--- config.mk ---
export PLATFORM = asap7
export DESIGN_NAME = audio_avg_filter
export DESIGN_NICKNAME = d
export VERILOG_FILES = /design/src/rtl/audio_pkg.sv /design/src/rtl/avg_sample_ring.sv /design/src/rtl/audio_avg_filter.sv
export SDC_FILE = /design/constraint.sdc
export NUM_CORES = 1
export LEC_CHECK = 0
export ABC_AREA = 0
export BUFFER_PORTS_ARGS = -buffer_cell BUFx4_ASAP7_75t_R
export CAP_MARGIN = 20
export CORE_MARGIN = 1
export CORE_UTILIZATION = 55
export CORNER = TC
export CTS_CLUSTER_DIAMETER = 50
export DETAILED_ROUTE_END_ITERATION = 6
export PLACE_DENSITY = 0.81
export SLEW_MARGIN = 20
export SYNTH_ARGS = -nofsm -noshare
export SYNTH_HDL_FRONTEND = slang
export SYNTH_SLANG_ARGS = --single-unit
--- constraint.sdc ---
# times in ps, capacitances in fF
create_clock -name clk_i -period 2110 [get_ports clk_i]
set_clock_uncertainty 15 [all_clocks]
set_input_delay 0 -clock clk_i [delete_from_list [all_inputs] [get_ports clk_i]]
set_output_delay 0 -clock clk_i [all_outputs]
set_load 5 [all_outputs]
--- src/rtl/audio_pkg.sv ---
// Shared audio definitions: sample width, sample type and averaging-filter FSM states.
package audio_pkg;

    localparam int unsigned SAMPLE_W = 24;

    typedef logic signed [SAMPLE_W-1:0] sample_t;

    typedef enum logic {CLEAR, RUN} avg_state_t;

endpackage

--- src/rtl/avg_sample_ring.sv ---
// N-entry sample store for the moving-average window.
// There is no reset here; the parent zero-fills it after reset.
module avg_sample_ring #(
    parameter int unsigned DATA_W = 24,
    parameter int unsigned ADDR_W = 3
) (
    input  logic              clk_i,
    input  logic              we_i,
    input  logic [ADDR_W-1:0] waddr_i,
    input  logic [DATA_W-1:0] wdata_i,
    input  logic [ADDR_W-1:0] raddr_i,
    output logic [DATA_W-1:0] rdata_o
);

    localparam int unsigned Depth = 1 << ADDR_W;

    logic [DATA_W-1:0] mem_q [Depth];

    // Single write port; the read is combinational so the oldest sample is available on accept.
    always_ff @(posedge clk_i) begin
        if (we_i) begin
            mem_q[waddr_i] <= wdata_i;
        end
    end

    assign rdata_o = mem_q[raddr_i];

endmodule

--- src/rtl/audio_avg_filter.sv ---
// Single-channel moving-average filter over the last 2**LOG2_N accepted samples.
// Each sample is pre-scaled by 1/N, so the running sum is directly the mean.
module audio_avg_filter
    import audio_pkg::*;
#(
    parameter int unsigned DATA_W = SAMPLE_W,
    parameter int unsigned LOG2_N = 3
) (
    input  logic              clk_i,
    input  logic              reset_i,
    input  logic              in_valid_i,
    output logic              in_ready_o,
    input  logic [DATA_W-1:0] in_data_i,
    output logic              out_valid_o,
    input  logic              out_ready_i,
    output logic [DATA_W-1:0] out_data_o
);

    localparam logic [LOG2_N-1:0] IdxOne = LOG2_N'(1);

    avg_state_t        state_q, state_d;
    logic [LOG2_N-1:0] clr_cnt_q, clr_cnt_d;
    logic [LOG2_N-1:0] wr_ptr_q, wr_ptr_d;
    logic [DATA_W-1:0] acc_q, acc_d;
    logic              out_valid_q, out_valid_d;
    logic [DATA_W-1:0] out_data_q, out_data_d;

    logic signed [DATA_W-1:0] in_s;
    logic [DATA_W-1:0]        scaled;
    logic [DATA_W-1:0]        oldest;
    logic [DATA_W-1:0]        acc_next;
    logic                     accept;
    logic                     ring_we;
    logic [LOG2_N-1:0]        ring_waddr;
    logic [DATA_W-1:0]        ring_wdata;

    assign in_s     = in_data_i;
    assign scaled   = in_s >>> LOG2_N;
    assign acc_next = acc_q + scaled - oldest;

    // A stalled output blocks input so a computed result is never overwritten.
    assign in_ready_o = (state_q == RUN) && (!out_valid_q || out_ready_i);
    assign accept     = in_valid_i && in_ready_o;

    // During CLEAR the ring port sweeps all entries writing zero.
    assign ring_we    = (state_q == CLEAR) || accept;
    assign ring_waddr = (state_q == CLEAR) ? clr_cnt_q : wr_ptr_q;
    assign ring_wdata = (state_q == CLEAR) ? '0 : scaled;

    avg_sample_ring #(
        .DATA_W (DATA_W),
        .ADDR_W (LOG2_N)
    ) u_ring (
        .clk_i   (clk_i),
        .we_i    (ring_we),
        .waddr_i (ring_waddr),
        .wdata_i (ring_wdata),
        .raddr_i (wr_ptr_q),
        .rdata_o (oldest)
    );

    // Next-state: clear sweep, then accept/consume handshakes in RUN.
    always_comb begin
        state_d     = state_q;
        clr_cnt_d   = clr_cnt_q;
        wr_ptr_d    = wr_ptr_q;
        acc_d       = acc_q;
        out_valid_d = out_valid_q;
        out_data_d  = out_data_q;
        unique case (state_q)
            CLEAR: begin
                clr_cnt_d = clr_cnt_q + IdxOne;
                if (clr_cnt_q == '1) begin
                    state_d = RUN;
                end
            end
            RUN: begin
                if (accept) begin
                    wr_ptr_d    = wr_ptr_q + IdxOne;
                    acc_d       = acc_next;
                    out_data_d  = acc_next;
                    out_valid_d = 1'b1;
                end else if (out_ready_i) begin
                    out_valid_d = 1'b0;
                end
            end
        endcase
    end

    // State and registered outputs with synchronous reset.
    always_ff @(posedge clk_i) begin
        if (reset_i) begin
            state_q     <= CLEAR;
            clr_cnt_q   <= '0;
            wr_ptr_q    <= '0;
            acc_q       <= '0;
            out_valid_q <= 1'b0;
            out_data_q  <= '0;
        end else begin
            state_q     <= state_d;
            clr_cnt_q   <= clr_cnt_d;
            wr_ptr_q    <= wr_ptr_d;
            acc_q       <= acc_d;
            out_valid_q <= out_valid_d;
            out_data_q  <= out_data_d;
        end
    end

    assign out_valid_o = out_valid_q;
    assign out_data_o  = out_data_q;

endmodule

# Yosys cells after proc, flatten, opt, wreduce, memory -nomap -nowiden

Memories as Yosys holds them, arrays and structs flattened. A register that Yosys moved wholly into a read port is not among the register bits.
Index checks and enable logic that the tools add are counted.

Add/sub/neg operators: 4
$mul: 0
Div/mod/pow operators: 0
Order comparisons: 0
Eq/ne operators: 1
Shift-type cells: 0
Mux-type cells: 10
Bitwise logic cells: 1
Reductions and logical operators: 8

Operator list:

| kind                  | count |
|---|---|
| $add A24 B24 Y24      | 1 |
| $mux W24              | 1 |
| $sub A24 B24 Y24      | 1 |
| $mux W3               | 3 |
| $add A3 B1 Y3 const B | 2 |
| $mux W1               | 6 |
| $reduce_and A2 Y1     | 2 |
| $eq A3 B3 Y1 const B  | 1 |
| $logic_and A1 B1 Y1   | 2 |
| $logic_or A1 B1 Y1    | 2 |
| $reduce_bool A2 Y1    | 1 |
| $logic_not A1 Y1      | 1 |
| $not A1 Y1            | 1 |

Flip-flop bits (word level): 32
Bits in latches: 0
RAM bits: 192
ROM bits: 0
Input port bits: 28
Output and inout bits: 26
Logic and storage cells: 30
Memories kept: 1

Memories:

| memory       | words | width | rd ports | clocked after memory_dff | write ports | RTL line              | text |
|---|---|---|---|---|---|---|---|
| u_ring.mem_q | 8     | 24    | 1        | 1                        | 1           | avg_sample_ring.sv:17 | `logic [DATA_W-1:0] mem_q [Depth];` |

# Depth between registers and ports, before layout

Gate-level depths: netlist (run 1).

Depth after elaboration: 7
Mapped depth: 20
Depth with buffers taken out: 17

# Modules after synthesis

From an unflattened synthesis (run 1), not the netlist that was laid out.

Cells, all modules: 1,386
Area, all modules: 174.260 µm²

Modules (own cells, without submodules):

| module           | instances | cells an instance | area each (µm²) | seq. area each (µm²) |
|---|---|---|---|---|
| avg_sample_ring  | 1         | 975               | 125.592         | 55.987 |
| audio_avg_filter | 1         | 411               | 48.668          | 9.331 |

# Worst setup path before layout (run 1)

No wires, ideal clock.

Path type: register to register
Start point: reg (tool-made name)
End point: reg acc_q[20]
Library setup time: 20.1 ps
Arrival time: 699.7 ps
Data required time: 2,074.9 ps
Setup slack: 1,375.2 ps
Cell stages (with the launch flop): 19
Path buffers: 3
Period minus slack after synthesis: 734.8 ps
Cells stage by stage: DFFHQNx1 BUFx2 BUFx2 BUFx2 NAND2x1 OA211x2 OR3x1 OA21x2 FAx1 MAJx2 OA211x2 OA211x2 OR4x1 MAJx2 AO21x1 AO21x1 AO21x1 XOR2x2 OA211x2

RTL lines:

| item                 | RTL line                | text |
|---|---|---|
| end signal, assigned | audio_avg_filter.sv:96  | `acc_q <= '0;` |
| end signal, assigned | audio_avg_filter.sv:103 | `acc_q <= acc_d;` |
| end, declared        | audio_avg_filter.sv:24  | `logic [DATA_W-1:0] acc_q, acc_d;` |

==> impl_metrics.tcl, run 1 <==
set metrics [dict create \
    outcome "complete, no violations" \
    r2r_cells 15 \
    dp_hpwl_um 1990 \
    grt_util_m2 0.257 \
    cp-start-kind "flip-flop" \
    rsz0062_at_grt "false" \
    wl_per_cell_um 2.12 \
    pwr-share-comb 0.385 \
    nets 1448 \
    cts_setup_buffers 0 \
    min-delay-start "in_data_i[16]" \
    setup_tns_ps 0 \
    wl_m4_um 360 \
    portBuffers 50 \
    ys.warnings.count 1 \
    holdPathStages 6 \
    grt_pass1_wl_um 5140 \
    synth.distinct_cells 27 \
    gr-usage-m4 0.0208 \
    yosys_register_bits 203 \
    synth_top_area_cell "DFFHQNx1" \
    layout-drive-gt1-share 0.432 \
    synth_cells 1291 \
    mappedNetlistArea_sq_um 160 \
    cts.sinks 203 \
    cts_made_buffers 24 \
    synth-seq-area-share 0.369 \
    grt_start_max_net_pins 70 \
    whs_ps 4.79 \
    cts_root_buf "BUFx4" \
    finalInstanceArea_sq_um 178 \
    overflow 0 \
    gp_congestion 0.552 \
    synth_nets 1342 \
    clock_path_buffers 3 \
    p_sw_w 0.000141 \
    finalHoldViolations 0 \
    reg2reg_to "acc_q[20]" \
    path_class "reg2reg" \
    slew_violations 0 \
    pin_count 54 \
    routed_wl_um 3250 \
    endpoint_kind "flip-flop" \
    async_flop_share 0 \
    peakVddDrop_mv 1.13 \
    vias 11500 \
    min_path_type "in2reg" \
    die_x_um 19.1 \
    cts_tree "built" \
    hold_end "u_ring.mem_q[3][13]" \
    synth_ff_type "DFFHQNx1" \
    switching_share 0.282 \
    synth_top_area_share 0.369 \
    synth_common_cells "NAND2x1, DFFHQNx1, OA21x2, INVx1, AO21x1" \
    start_util 0.563 \
    viasPerCell 7.47 \
    p_leak_nw 157 \
    r2r_slack_ps 1194 \
    fmax_mhz 1090 \
    firstDrtPassIters 4 \
    grt_pass1_vias 10300 \
    drt-initial-drc-count 270 \
    wl_m2_um 1220 \
    dr_wl_m3_um 1620 \
    power_w 0.000500 \
    grt_util_m3 0.225 \
    rows 62 \
    period_needed_ps 916 \
    route.detailed.drc 0 \
    area_growth_pct 11.2 \
    grt-busiest-layer "M2" \
    clock_latency_ps 97 \
    clk_pin_slew_ps 17 \
    cp_max_fo 49 \
    p_int_w 0.000359 \
    critPathArrivalTime_ps 981 \
    p_per_area_nw_per_um2 2810 \
    p_seq_frac 0.413 \
    postRouteAntennaNets 0 \
    track_usage 0.107 \
    worstPathRequired_ps 2175 \
    setup_violations 0 \
    yosys-top-cells-area "DFFHQNx1, OA21x2, NAND2x1, AO21x1, OA211x2" \
    die_y_um 19.1 \
    max-slew-margin-rel 0.330 \
    antennaDiodeCount 0 \
    htreeDepth 1 \
    post-route-period-util 0.434 \
    synth.most_common_cell "NAND2x1" \
    syn_area_per_cell_sq_um 0.124 \
    worst_pin_slew_ps 214 \
    instances_no_fill 1538 \
    placed_area_sq_um 164 \
    drv_cap 0 \
    p_clk_frac 0.201 \
    dieArea_sq_um 364 \
    coreArea_sq_um 285 \
    placed_cells 1394 \
]
metal layers:
metal / vias up / part of all wire
M5: 0 / 0.017
M4: 54 / 0.11
M7: - / 0
M2: 6308 / 0.37
M3: 672 / 0.50
M1: 4461 / -
M6: 0 / 0
critical path: stages, from the launching register on:
cell and delay, ps:
DFFHQNx3 124, INVx1 112, OA211x2 81, AO21x1 25, OA21x2 30, FAx1 121
MAJx2 62, OA211x2 41, OA211x2 34, OR4x1 47, MAJx2 35, AO21x1 33
AO21x1 31, AO21x1 23, XOR2x2 34, OA211x2 25
how the worst max path moves through the flow:
stage / from / endpoint / slack (ps) / depth (start not counted)
2_1_floorplan: flip-flop / acc_q[20] / 1375 / 18
3_3_place_gp: flip-flop / acc_q[20] / 1215 / 15
3_5_place_dp: flip-flop / acc_q[20] / 1217 / 15
4_1_cts: flip-flop / acc_q[20] / 1211 / 15
5_1_grt: flip-flop / acc_q[20] / 1167 / 15
6_report: flip-flop / acc_q[20] / 1194 / 15
registers in the layout, indices dropped and copies added (netlist names), named ones only:
name          cells
acc_q            24
clr_cnt_q         3
out_valid_o       1
state_q           1
u_ring.mem_q    168
wr_ptr_q          3
power by group through the flow:
| stage | sequential, W | clock (W) | combinational [W] |
|---|---|---|---|
| after floorplan | 0.000208 | 0 | 0.000173 |
| after global placement | 0.000210 | 0 | 0.000183 |
| after detailed placement | 0.000210 | 0 | 0.000185 |
| after CTS | 0.000207 | 0.000101 | 0.000191 |
| after global routing | 0.000209 | 0.000104 | 0.000201 |
| final | 0.000207 | 0.000101 | 0.000193 |
layout by cell type (no fill, tap or decap):
cell type  synthesis  layout
AND2x2            51      51
AND3x1            17      17
AND4x1             1       1
AO21x1           130     130
AO221x1            3       3
AO22x1             2       2
AO32x1             3       3
AOI211x1           1       1
AOI21x1           13      13
AOI221x1           1       1
AOI22x1            1       1
BUFx10             0       4
BUFx2             82     105
BUFx24             0       1
BUFx3              0      11
BUFx4              0      53
BUFx4f             0       9
BUFx8              0      22
DFFHQNx1         203     201
DFFHQNx3           0       2
FAx1              23      23
INVx1            139     139
MAJx2             12      12
NAND2x1          205     205
NOR2x1            25      25
OA211x2           93      93
OA21x2           196     196
OA22x2             1       1
OAI21x1            4       4
OR2x2              8       8
OR3x1             32      32
OR4x1              2       2
XNOR2x2           14      14
XOR2x2            29      29
what timing repair did:
| item | in CTS | in global routing |
|---|---|---|
| endpoints found under the hold margin | 199 | 2 |
| hold buffers | 100 | 1 |
| resized for setup | 0 | 0 |
cell families after synthesis:
family          after synthesis  synth area share
simple gates                341             0.186
flops                       203             0.369
xor+xnor                     43            0.0430
compound gates              448             0.287
buf+inv                     221            0.0753
fa+ha+maj                    35            0.0391
per-stage QoR:
step	util	worst slack [ps]
CTS	0.625	1211
global placement	0.576	1215
detailed placement	0.576	1217
global route	0.625	1167
finish	0.625	1194
floorplan	-	1375
cell type report:
cell class / instances / area, sq um
Tap cell: 124 / 3.62
Clock buffer: 43 / 6.75
Inverter: 139 / 6.08
Timing Repair Buffer: 162 / 13.4
Sequential cell: 203 / 59.3
Fill cell: 1356 / 107
Multi-Input combinational cell: 867 / 89.0
Power figures use the tool's default switching activity.
==> inputs of run 2 (changes only) <==
--- a/config.mk
+++ b/config.mk
@@ -5,7 +5,7 @@
 export SDC_FILE = /design/constraint.sdc
 export NUM_CORES = 1
 export LEC_CHECK = 0
-export ABC_AREA = 0
+export ABC_AREA = 1
 export BUFFER_PORTS_ARGS = -buffer_cell BUFx4_ASAP7_75t_R
 export CAP_MARGIN = 20
 export CORE_MARGIN = 1
==> constraint.sdc (replaced) <==
# times in ps, capacitances in fF
create_clock -name clk_i -period 893 [get_ports clk_i]
set_clock_uncertainty 15 [all_clocks]
set_input_delay 0 -clock clk_i [delete_from_list [all_inputs] [get_ports clk_i]]
set_output_delay 0 -clock clk_i [all_outputs]
set_load 5 [all_outputs]
==> impl_metrics.tcl, run 2 <==
set metrics [dict create \
    cpMostUsedCell "AO21x1" \
    async_flop_share 0 \
    cp-start-kind "flip-flop" \
    grt_start_max_net_pins 166 \
    worst_pin_slew_ps 208 \
    r2r_slack_ps 180 \
    top_regs "u_ring.mem_q: 168 flops, acc_q: 24 flops" \
    p_leak_nw 172 \
    area_growth_pct 10.4 \
    r2r_cells 18 \
    drv_cap 0 \
    whs_ps -1.69 \
    syn_area_per_cell_sq_um 0.126 \
    synth.distinct_cells 29 \
    postRouteAntennaNets 0 \
    portBuffers 50 \
    dp_hpwl_um 2210 \
    p_seq_frac 0.500 \
    layout-drive-gt1-share 0.252 \
    outcome "finished with violations" \
    synth_top_area_cell "DFFHQNx1" \
    instances_no_fill 1517 \
    grt_pass1_wl_um 5610 \
    clk_pin_slew_ps 17 \
    min-delay-start "in_data_i[6]" \
    slowest_stage "DFFHQNx2" \
    p_clk_frac 0.335 \
    synth_top_area_share 0.365 \
    clock_path_buffers 3 \
    mappedNetlistArea_sq_um 162 \
    final_cell_mix "AO21x1, DFFHQNx1, OAI21x1, OR3x1, INVx1" \
    synth_ff_type "DFFHQNx1" \
    worstPathCellList "INVx8 -> AO21x1 -> AO21x1 -> AO21x1 -> NAND2x1 -> FAx1 -> NOR2x1 -> NOR2x1 -> AND2x2 -> AOI21x1 -> INVx1 -> AO21x1 -> AO21x1 -> AO21x1 -> AOI21x1 -> XOR2x2 -> AOI21x1 -> BUFx2" \
    p_sw_w 0.000189 \
    pin_count 54 \
    peakVddDrop_mv 1.48 \
    reg2reg_to "acc_q[22]" \
    synth_cells 1285 \
    failed_checks "hold timing" \
    critPathArrivalTime_ps 785 \
    hold_end "u_ring.mem_q[5][3]" \
    dieArea_sq_um 367 \
    routed_wl_um 3620 \
    cp_max_fo 86 \
    clock_latency_ps 100 \
    gp_congestion 0.559 \
    setup_violations 0 \
    overflow 0 \
    yosys-top-cells-area "DFFHQNx1, AO21x1, OAI21x1, OR3x1, BUFx2" \
    route.detailed.drc 0 \
    slew_violations 0 \
    die_x_um 19.2 \
    rsz0062_at_grt "false" \
    p_int_w 0.000520 \
    start_util 0.557 \
    pwr-share-comb 0.165 \
    synth-seq-area-share 0.365 \
    period_needed_ps 713 \
    worstPathRequired_ps 965 \
    switching_share 0.266 \
    cts_root_buf "BUFx4" \
    p_per_area_nw_per_um2 3970 \
    dr_wl_m3_um 1890 \
    grt_pass1_vias 10900 \
    path_class "reg2reg" \
    finalHoldViolations 1 \
    wl_m2_um 1240 \
    firstDrtPassIters 4 \
    largest-register "u_ring.mem_q" \
    drt-initial-drc-count 313 \
    slowest_delay_ps 122 \
    fmax_mhz 1400 \
    antennaDiodeCount 0 \
    vias 11800 \
    yosys_register_bits 203 \
    synth_nets 1336 \
    power_w 0.000709 \
    wl_m4_um 398 \
    synth_common_cells "AO21x1, DFFHQNx1, OAI21x1, OR3x1, INVx1" \
    endpoint_kind "flip-flop" \
    ys.warnings.count 1 \
    viasPerCell 7.79 \
    track_usage 0.119 \
    setup_tns_ps 0 \
    nets 1423 \
    layout_commonest_cell "AO21x1" \
    post-route-period-util 0.798 \
    wl_per_cell_um 2.39 \
    cts_tree "built" \
    coreArea_sq_um 291 \
    cts.sinks 203 \
    max-slew-margin-rel 0.349 \
    synth.most_common_cell "AO21x1" \
    rows 63 \
    min_path_type "in2reg" \
    holdPathStages 7 \
    die_y_um 19.2 \
    cts_made_buffers 25 \
    htreeDepth 1 \
    nFillCells 1563 \
    largest_register_ffs 168 \
    placed_cells 1385 \
]
## run 2: area by class of cell
class / instances / area [sq um] / share of cell area
Clock buffer: 42 / 6.36 / 0.0355
Clock inverter: 4 / 0.365 / 0.00204
Inverter: 102 / 4.62 / 0.0258
Multi-Input combinational cell: 888 / 91.1 / 0.509
Sequential cell: 203 / 59.3 / 0.331
Tap cell: 126 / 3.67 / 0.0205
Timing Repair Buffer: 152 / 13.6 / 0.0758
## run 2: metrics by stage
| step | utilization | cell area [sq um] | setup WS, ps |
|---|---|---|---|
| after global placement | 0.567 | 165 | 223 |
| after CTS | 0.611 | 178 | 203 |
| after floorplan | - | 162 | 332 |
| after detailed placement | 0.567 | 165 | 217 |
| final | 0.614 | 179 | 180 |
| after global routing | 0.614 | 179 | 163 |
## run 2: layer usage
| layer | vias to the layer above | part of all wire | global-route usage |
|---|---|---|---|
| M1 | 4516 | - | - |
| M2 | 6458 | 0.34 | 0.271 |
| M3 | 751 | 0.52 | 0.266 |
| M4 | 91 | 0.11 | 0.0154 |
| M5 | 0 | 0.023 | 0.0199 |
| M6 | 0 | 0 | 0 |
| M7 | - | 0 | 0 |
## run 2: what timing repair did
action	CTS	global route
hold buffers	83	1
gates resized for setup	0	0
hold endpoints to repair	203	1
setup buffers	0	0
setup endpoints to repair	0	0
## run 2: cells by family after synthesis
| logic type | share of synthesized area |
|---|---|
| compound gates | 0.327 |
| xor+xnor | 0.0380 |
| fa+ha+maj | 0.0298 |
| buf+inv | 0.0730 |
| flops | 0.365 |
| simple gates | 0.167 |
## run 2: power by group through the flow
| stage | sequential, W | clock [W] | combinational, W |
|---|---|---|---|
| CTS | 0.000355 | 0.000237 | 0.000116 |
| detailed placement | 0.000364 | 0 | 0.000110 |
| global route | 0.000357 | 0.000246 | 0.000122 |
| finish | 0.000355 | 0.000238 | 0.000117 |
| global placement | 0.000363 | 0 | 0.000109 |
| floorplan | 0.000361 | 0 | 0.0000973 |
## run 2: worst max-delay path by stage
stage | to | depth (start not counted) | slack [ps]
4_1_cts | acc_q[22] | 18 | 203
2_1_floorplan | acc_q[22] | 20 | 332
3_3_place_gp | acc_q[22] | 17 | 223
5_1_grt | acc_q[22] | 18 | 163
3_5_place_dp | acc_q[22] | 17 | 217
6_report | acc_q[22] | 18 | 180
## run 2: critical path: cells and delay by family (launching register included)
kind / cells / cell delay [ps]
adders and majority gates: 1 / 61
DFF: 1 / 122
xor gates and xnor gates: 1 / 29
AOI/OAI and AO/OA: 9 / 226
buffers and inverters: 3 / 99
and+or+nand+nor: 4 / 110
==> inputs of run 3 (changes only) <==
==> constraint.sdc (replaced) <==
# times in ps, capacitances in fF
create_clock -name clk_i -period 700 [get_ports clk_i]
set_clock_uncertainty 15 [all_clocks]
set_input_delay 0 -clock clk_i [delete_from_list [all_inputs] [get_ports clk_i]]
set_output_delay 0 -clock clk_i [all_outputs]
set_load 5 [all_outputs]
==> impl_metrics.tcl, run 3 (synthesis results as in run 2) <==
set metrics [dict create \
    peakVddDrop_mv 1.85 \
    start_util 0.557 \
    grt_start_max_net_pins 170 \
    track_usage 0.118 \
    setup_tns_ps 0 \
    worstPathRequired_ps 766 \
    top_regs "u_ring.mem_q: 168 flops, acc_q: 24 flops" \
    viasPerCell 7.83 \
    die_x_um 19.2 \
    die_y_um 19.2 \
    cts_made_buffers 25 \
    outcome "complete, no violations" \
    p_sw_w 0.000234 \
    cts_setup_buffers 0 \
    p_leak_nw 172 \
    pwr-share-comb 0.168 \
    min_path_type "in2reg" \
    cp_max_fo 86 \
    pin_count 54 \
    wl_m4_um 408 \
    grt_pass1_wl_um 5600 \
    topRoutingLayerUsed "M6" \
    cts_tree "built" \
    routed_wl_um 3580 \
    setup_violations 0 \
    finalInstanceArea_sq_um 179 \
    cts.sinks 203 \
    drt-initial-drc-count 255 \
    nFillCells 1488 \
    grt_pass1_vias 11000 \
    route.detailed.drc 0 \
    rows 63 \
    firstDrtPassIters 4 \
    antennaDiodeCount 0 \
    post-route-period-util 0.880 \
    finalHoldViolations 0 \
    instances_no_fill 1517 \
    final_cell_mix "AO21x1, DFFHQNx1, OAI21x1, OR3x1, INVx1" \
    postRouteAntennaNets 0 \
    placed_cells 1385 \
    cp-start-kind "flip-flop" \
    largest-register "u_ring.mem_q" \
    p_clk_frac 0.320 \
    wl_m2_um 1270 \
    fmax_mhz 1620 \
    clock_path_buffers 3 \
    overflow 0 \
    largest_register_ffs 168 \
    p_int_w 0.000649 \
    cts_root_buf "BUFx4" \
    path_class "reg2reg" \
    max-slew-margin-rel 0.368 \
    dieArea_sq_um 367 \
    dp_hpwl_um 2200 \
    gp_congestion 0.562 \
    layout-drive-gt1-share 0.252 \
    switching_share 0.265 \
    drv_cap 0 \
    coreArea_sq_um 291 \
    clock_latency_ps 97 \
    pre_cts_slack_ps 95.5 \
    area_growth_pct 10.2 \
    p_per_area_nw_per_um2 4950 \
    vias 11900 \
    critPathArrivalTime_ps 682 \
    p_seq_frac 0.512 \
    nets 1425 \
    portBuffers 50 \
    wl_per_cell_um 2.36 \
    period_needed_ps 616 \
    dr_wl_m3_um 1820 \
    htreeDepth 1 \
    layout_commonest_cell "AO21x1" \
    rsz0062_at_grt "false" \
    endpoint_kind "flip-flop" \
    clk_pin_slew_ps 17 \
    worst_pin_slew_ps 202 \
    fin_ws_ps 84.0 \
    slew_violations 0 \
    placed_area_sq_um 165 \
]
run 3: layout make-up:
cell class              instances  area [sq um]  share of cell area
clock inverters                 3         0.248             0.00139
well taps                     126          3.67              0.0206
clock buffers                  41          5.90              0.0331
multi-input cells             888          91.1               0.510
flip-flops and latches        203          59.3               0.332
inverters                     102          4.62              0.0259
repair buffers                154          13.8              0.0774
run 3: power by group through the flow:
stage          sequential [W]  combinational (W)  clock [W]
2_1_floorplan        0.000461           0.000124          0
3_3_place_gp         0.000463           0.000138          0
3_5_place_dp         0.000464           0.000140          0
4_1_cts              0.000453           0.000148   0.000281
5_1_grt              0.000455           0.000155   0.000293
6_report             0.000453           0.000148   0.000283
run 3: worst paths after layout:
check,startpoint,endpoint,slack [ps],depth (start not counted)
setup / recovery,flip-flop,acc_q[22],84,17
hold / removal,in_data_i[9],u_ring.mem_q[7][6],1,6
setup reg to reg,flip-flop,acc_q[22],84,17
hold reg to reg,u_ring.mem_q[7][18],u_ring.mem_q[7][18],35,1
run 3: worst max-delay path, cell delays in order, from the launching register on:
cell	delay, ps
DFFHQNx2	77
BUFx6f	48
AO21x1	40
AO21x1	22
AO21x1	23
NAND2x1	19
FAx1	63
NOR2x1	42
NOR2x1	26
AND2x2	26
AOI21x1	15
INVx1	14
AO21x1	30
AO21x1	30
AO21x1	30
AOI21x1	16
XOR2x2	29
AOI21x1	11
run 3: timing repair:
action,CTS,global route
endpoints found under the setup margin,0,0
hold buffers,85,1
hold endpoints to repair,199,1
resized for setup,0,0
run 3: per-layer routing:
metal | track usage | up-vias
M6 | 0 | 0
M3 | 0.256 | 779
M1 | - | 4516
M5 | 0.0192 | 2
M4 | 0.0136 | 79
M2 | 0.278 | 6503
M7 | 0 | -
run 3: through the flow:
stage	total power [W]	hold WS [ps]	utilization
after detailed placement	0.000604	17.8	0.568
final	0.000884	1.18	0.613
after global placement	0.000601	17.6	0.568
after global routing	0.000903	0.110	0.613
after CTS	0.000882	0.807	0.610
after floorplan	0.000585	1.06	-
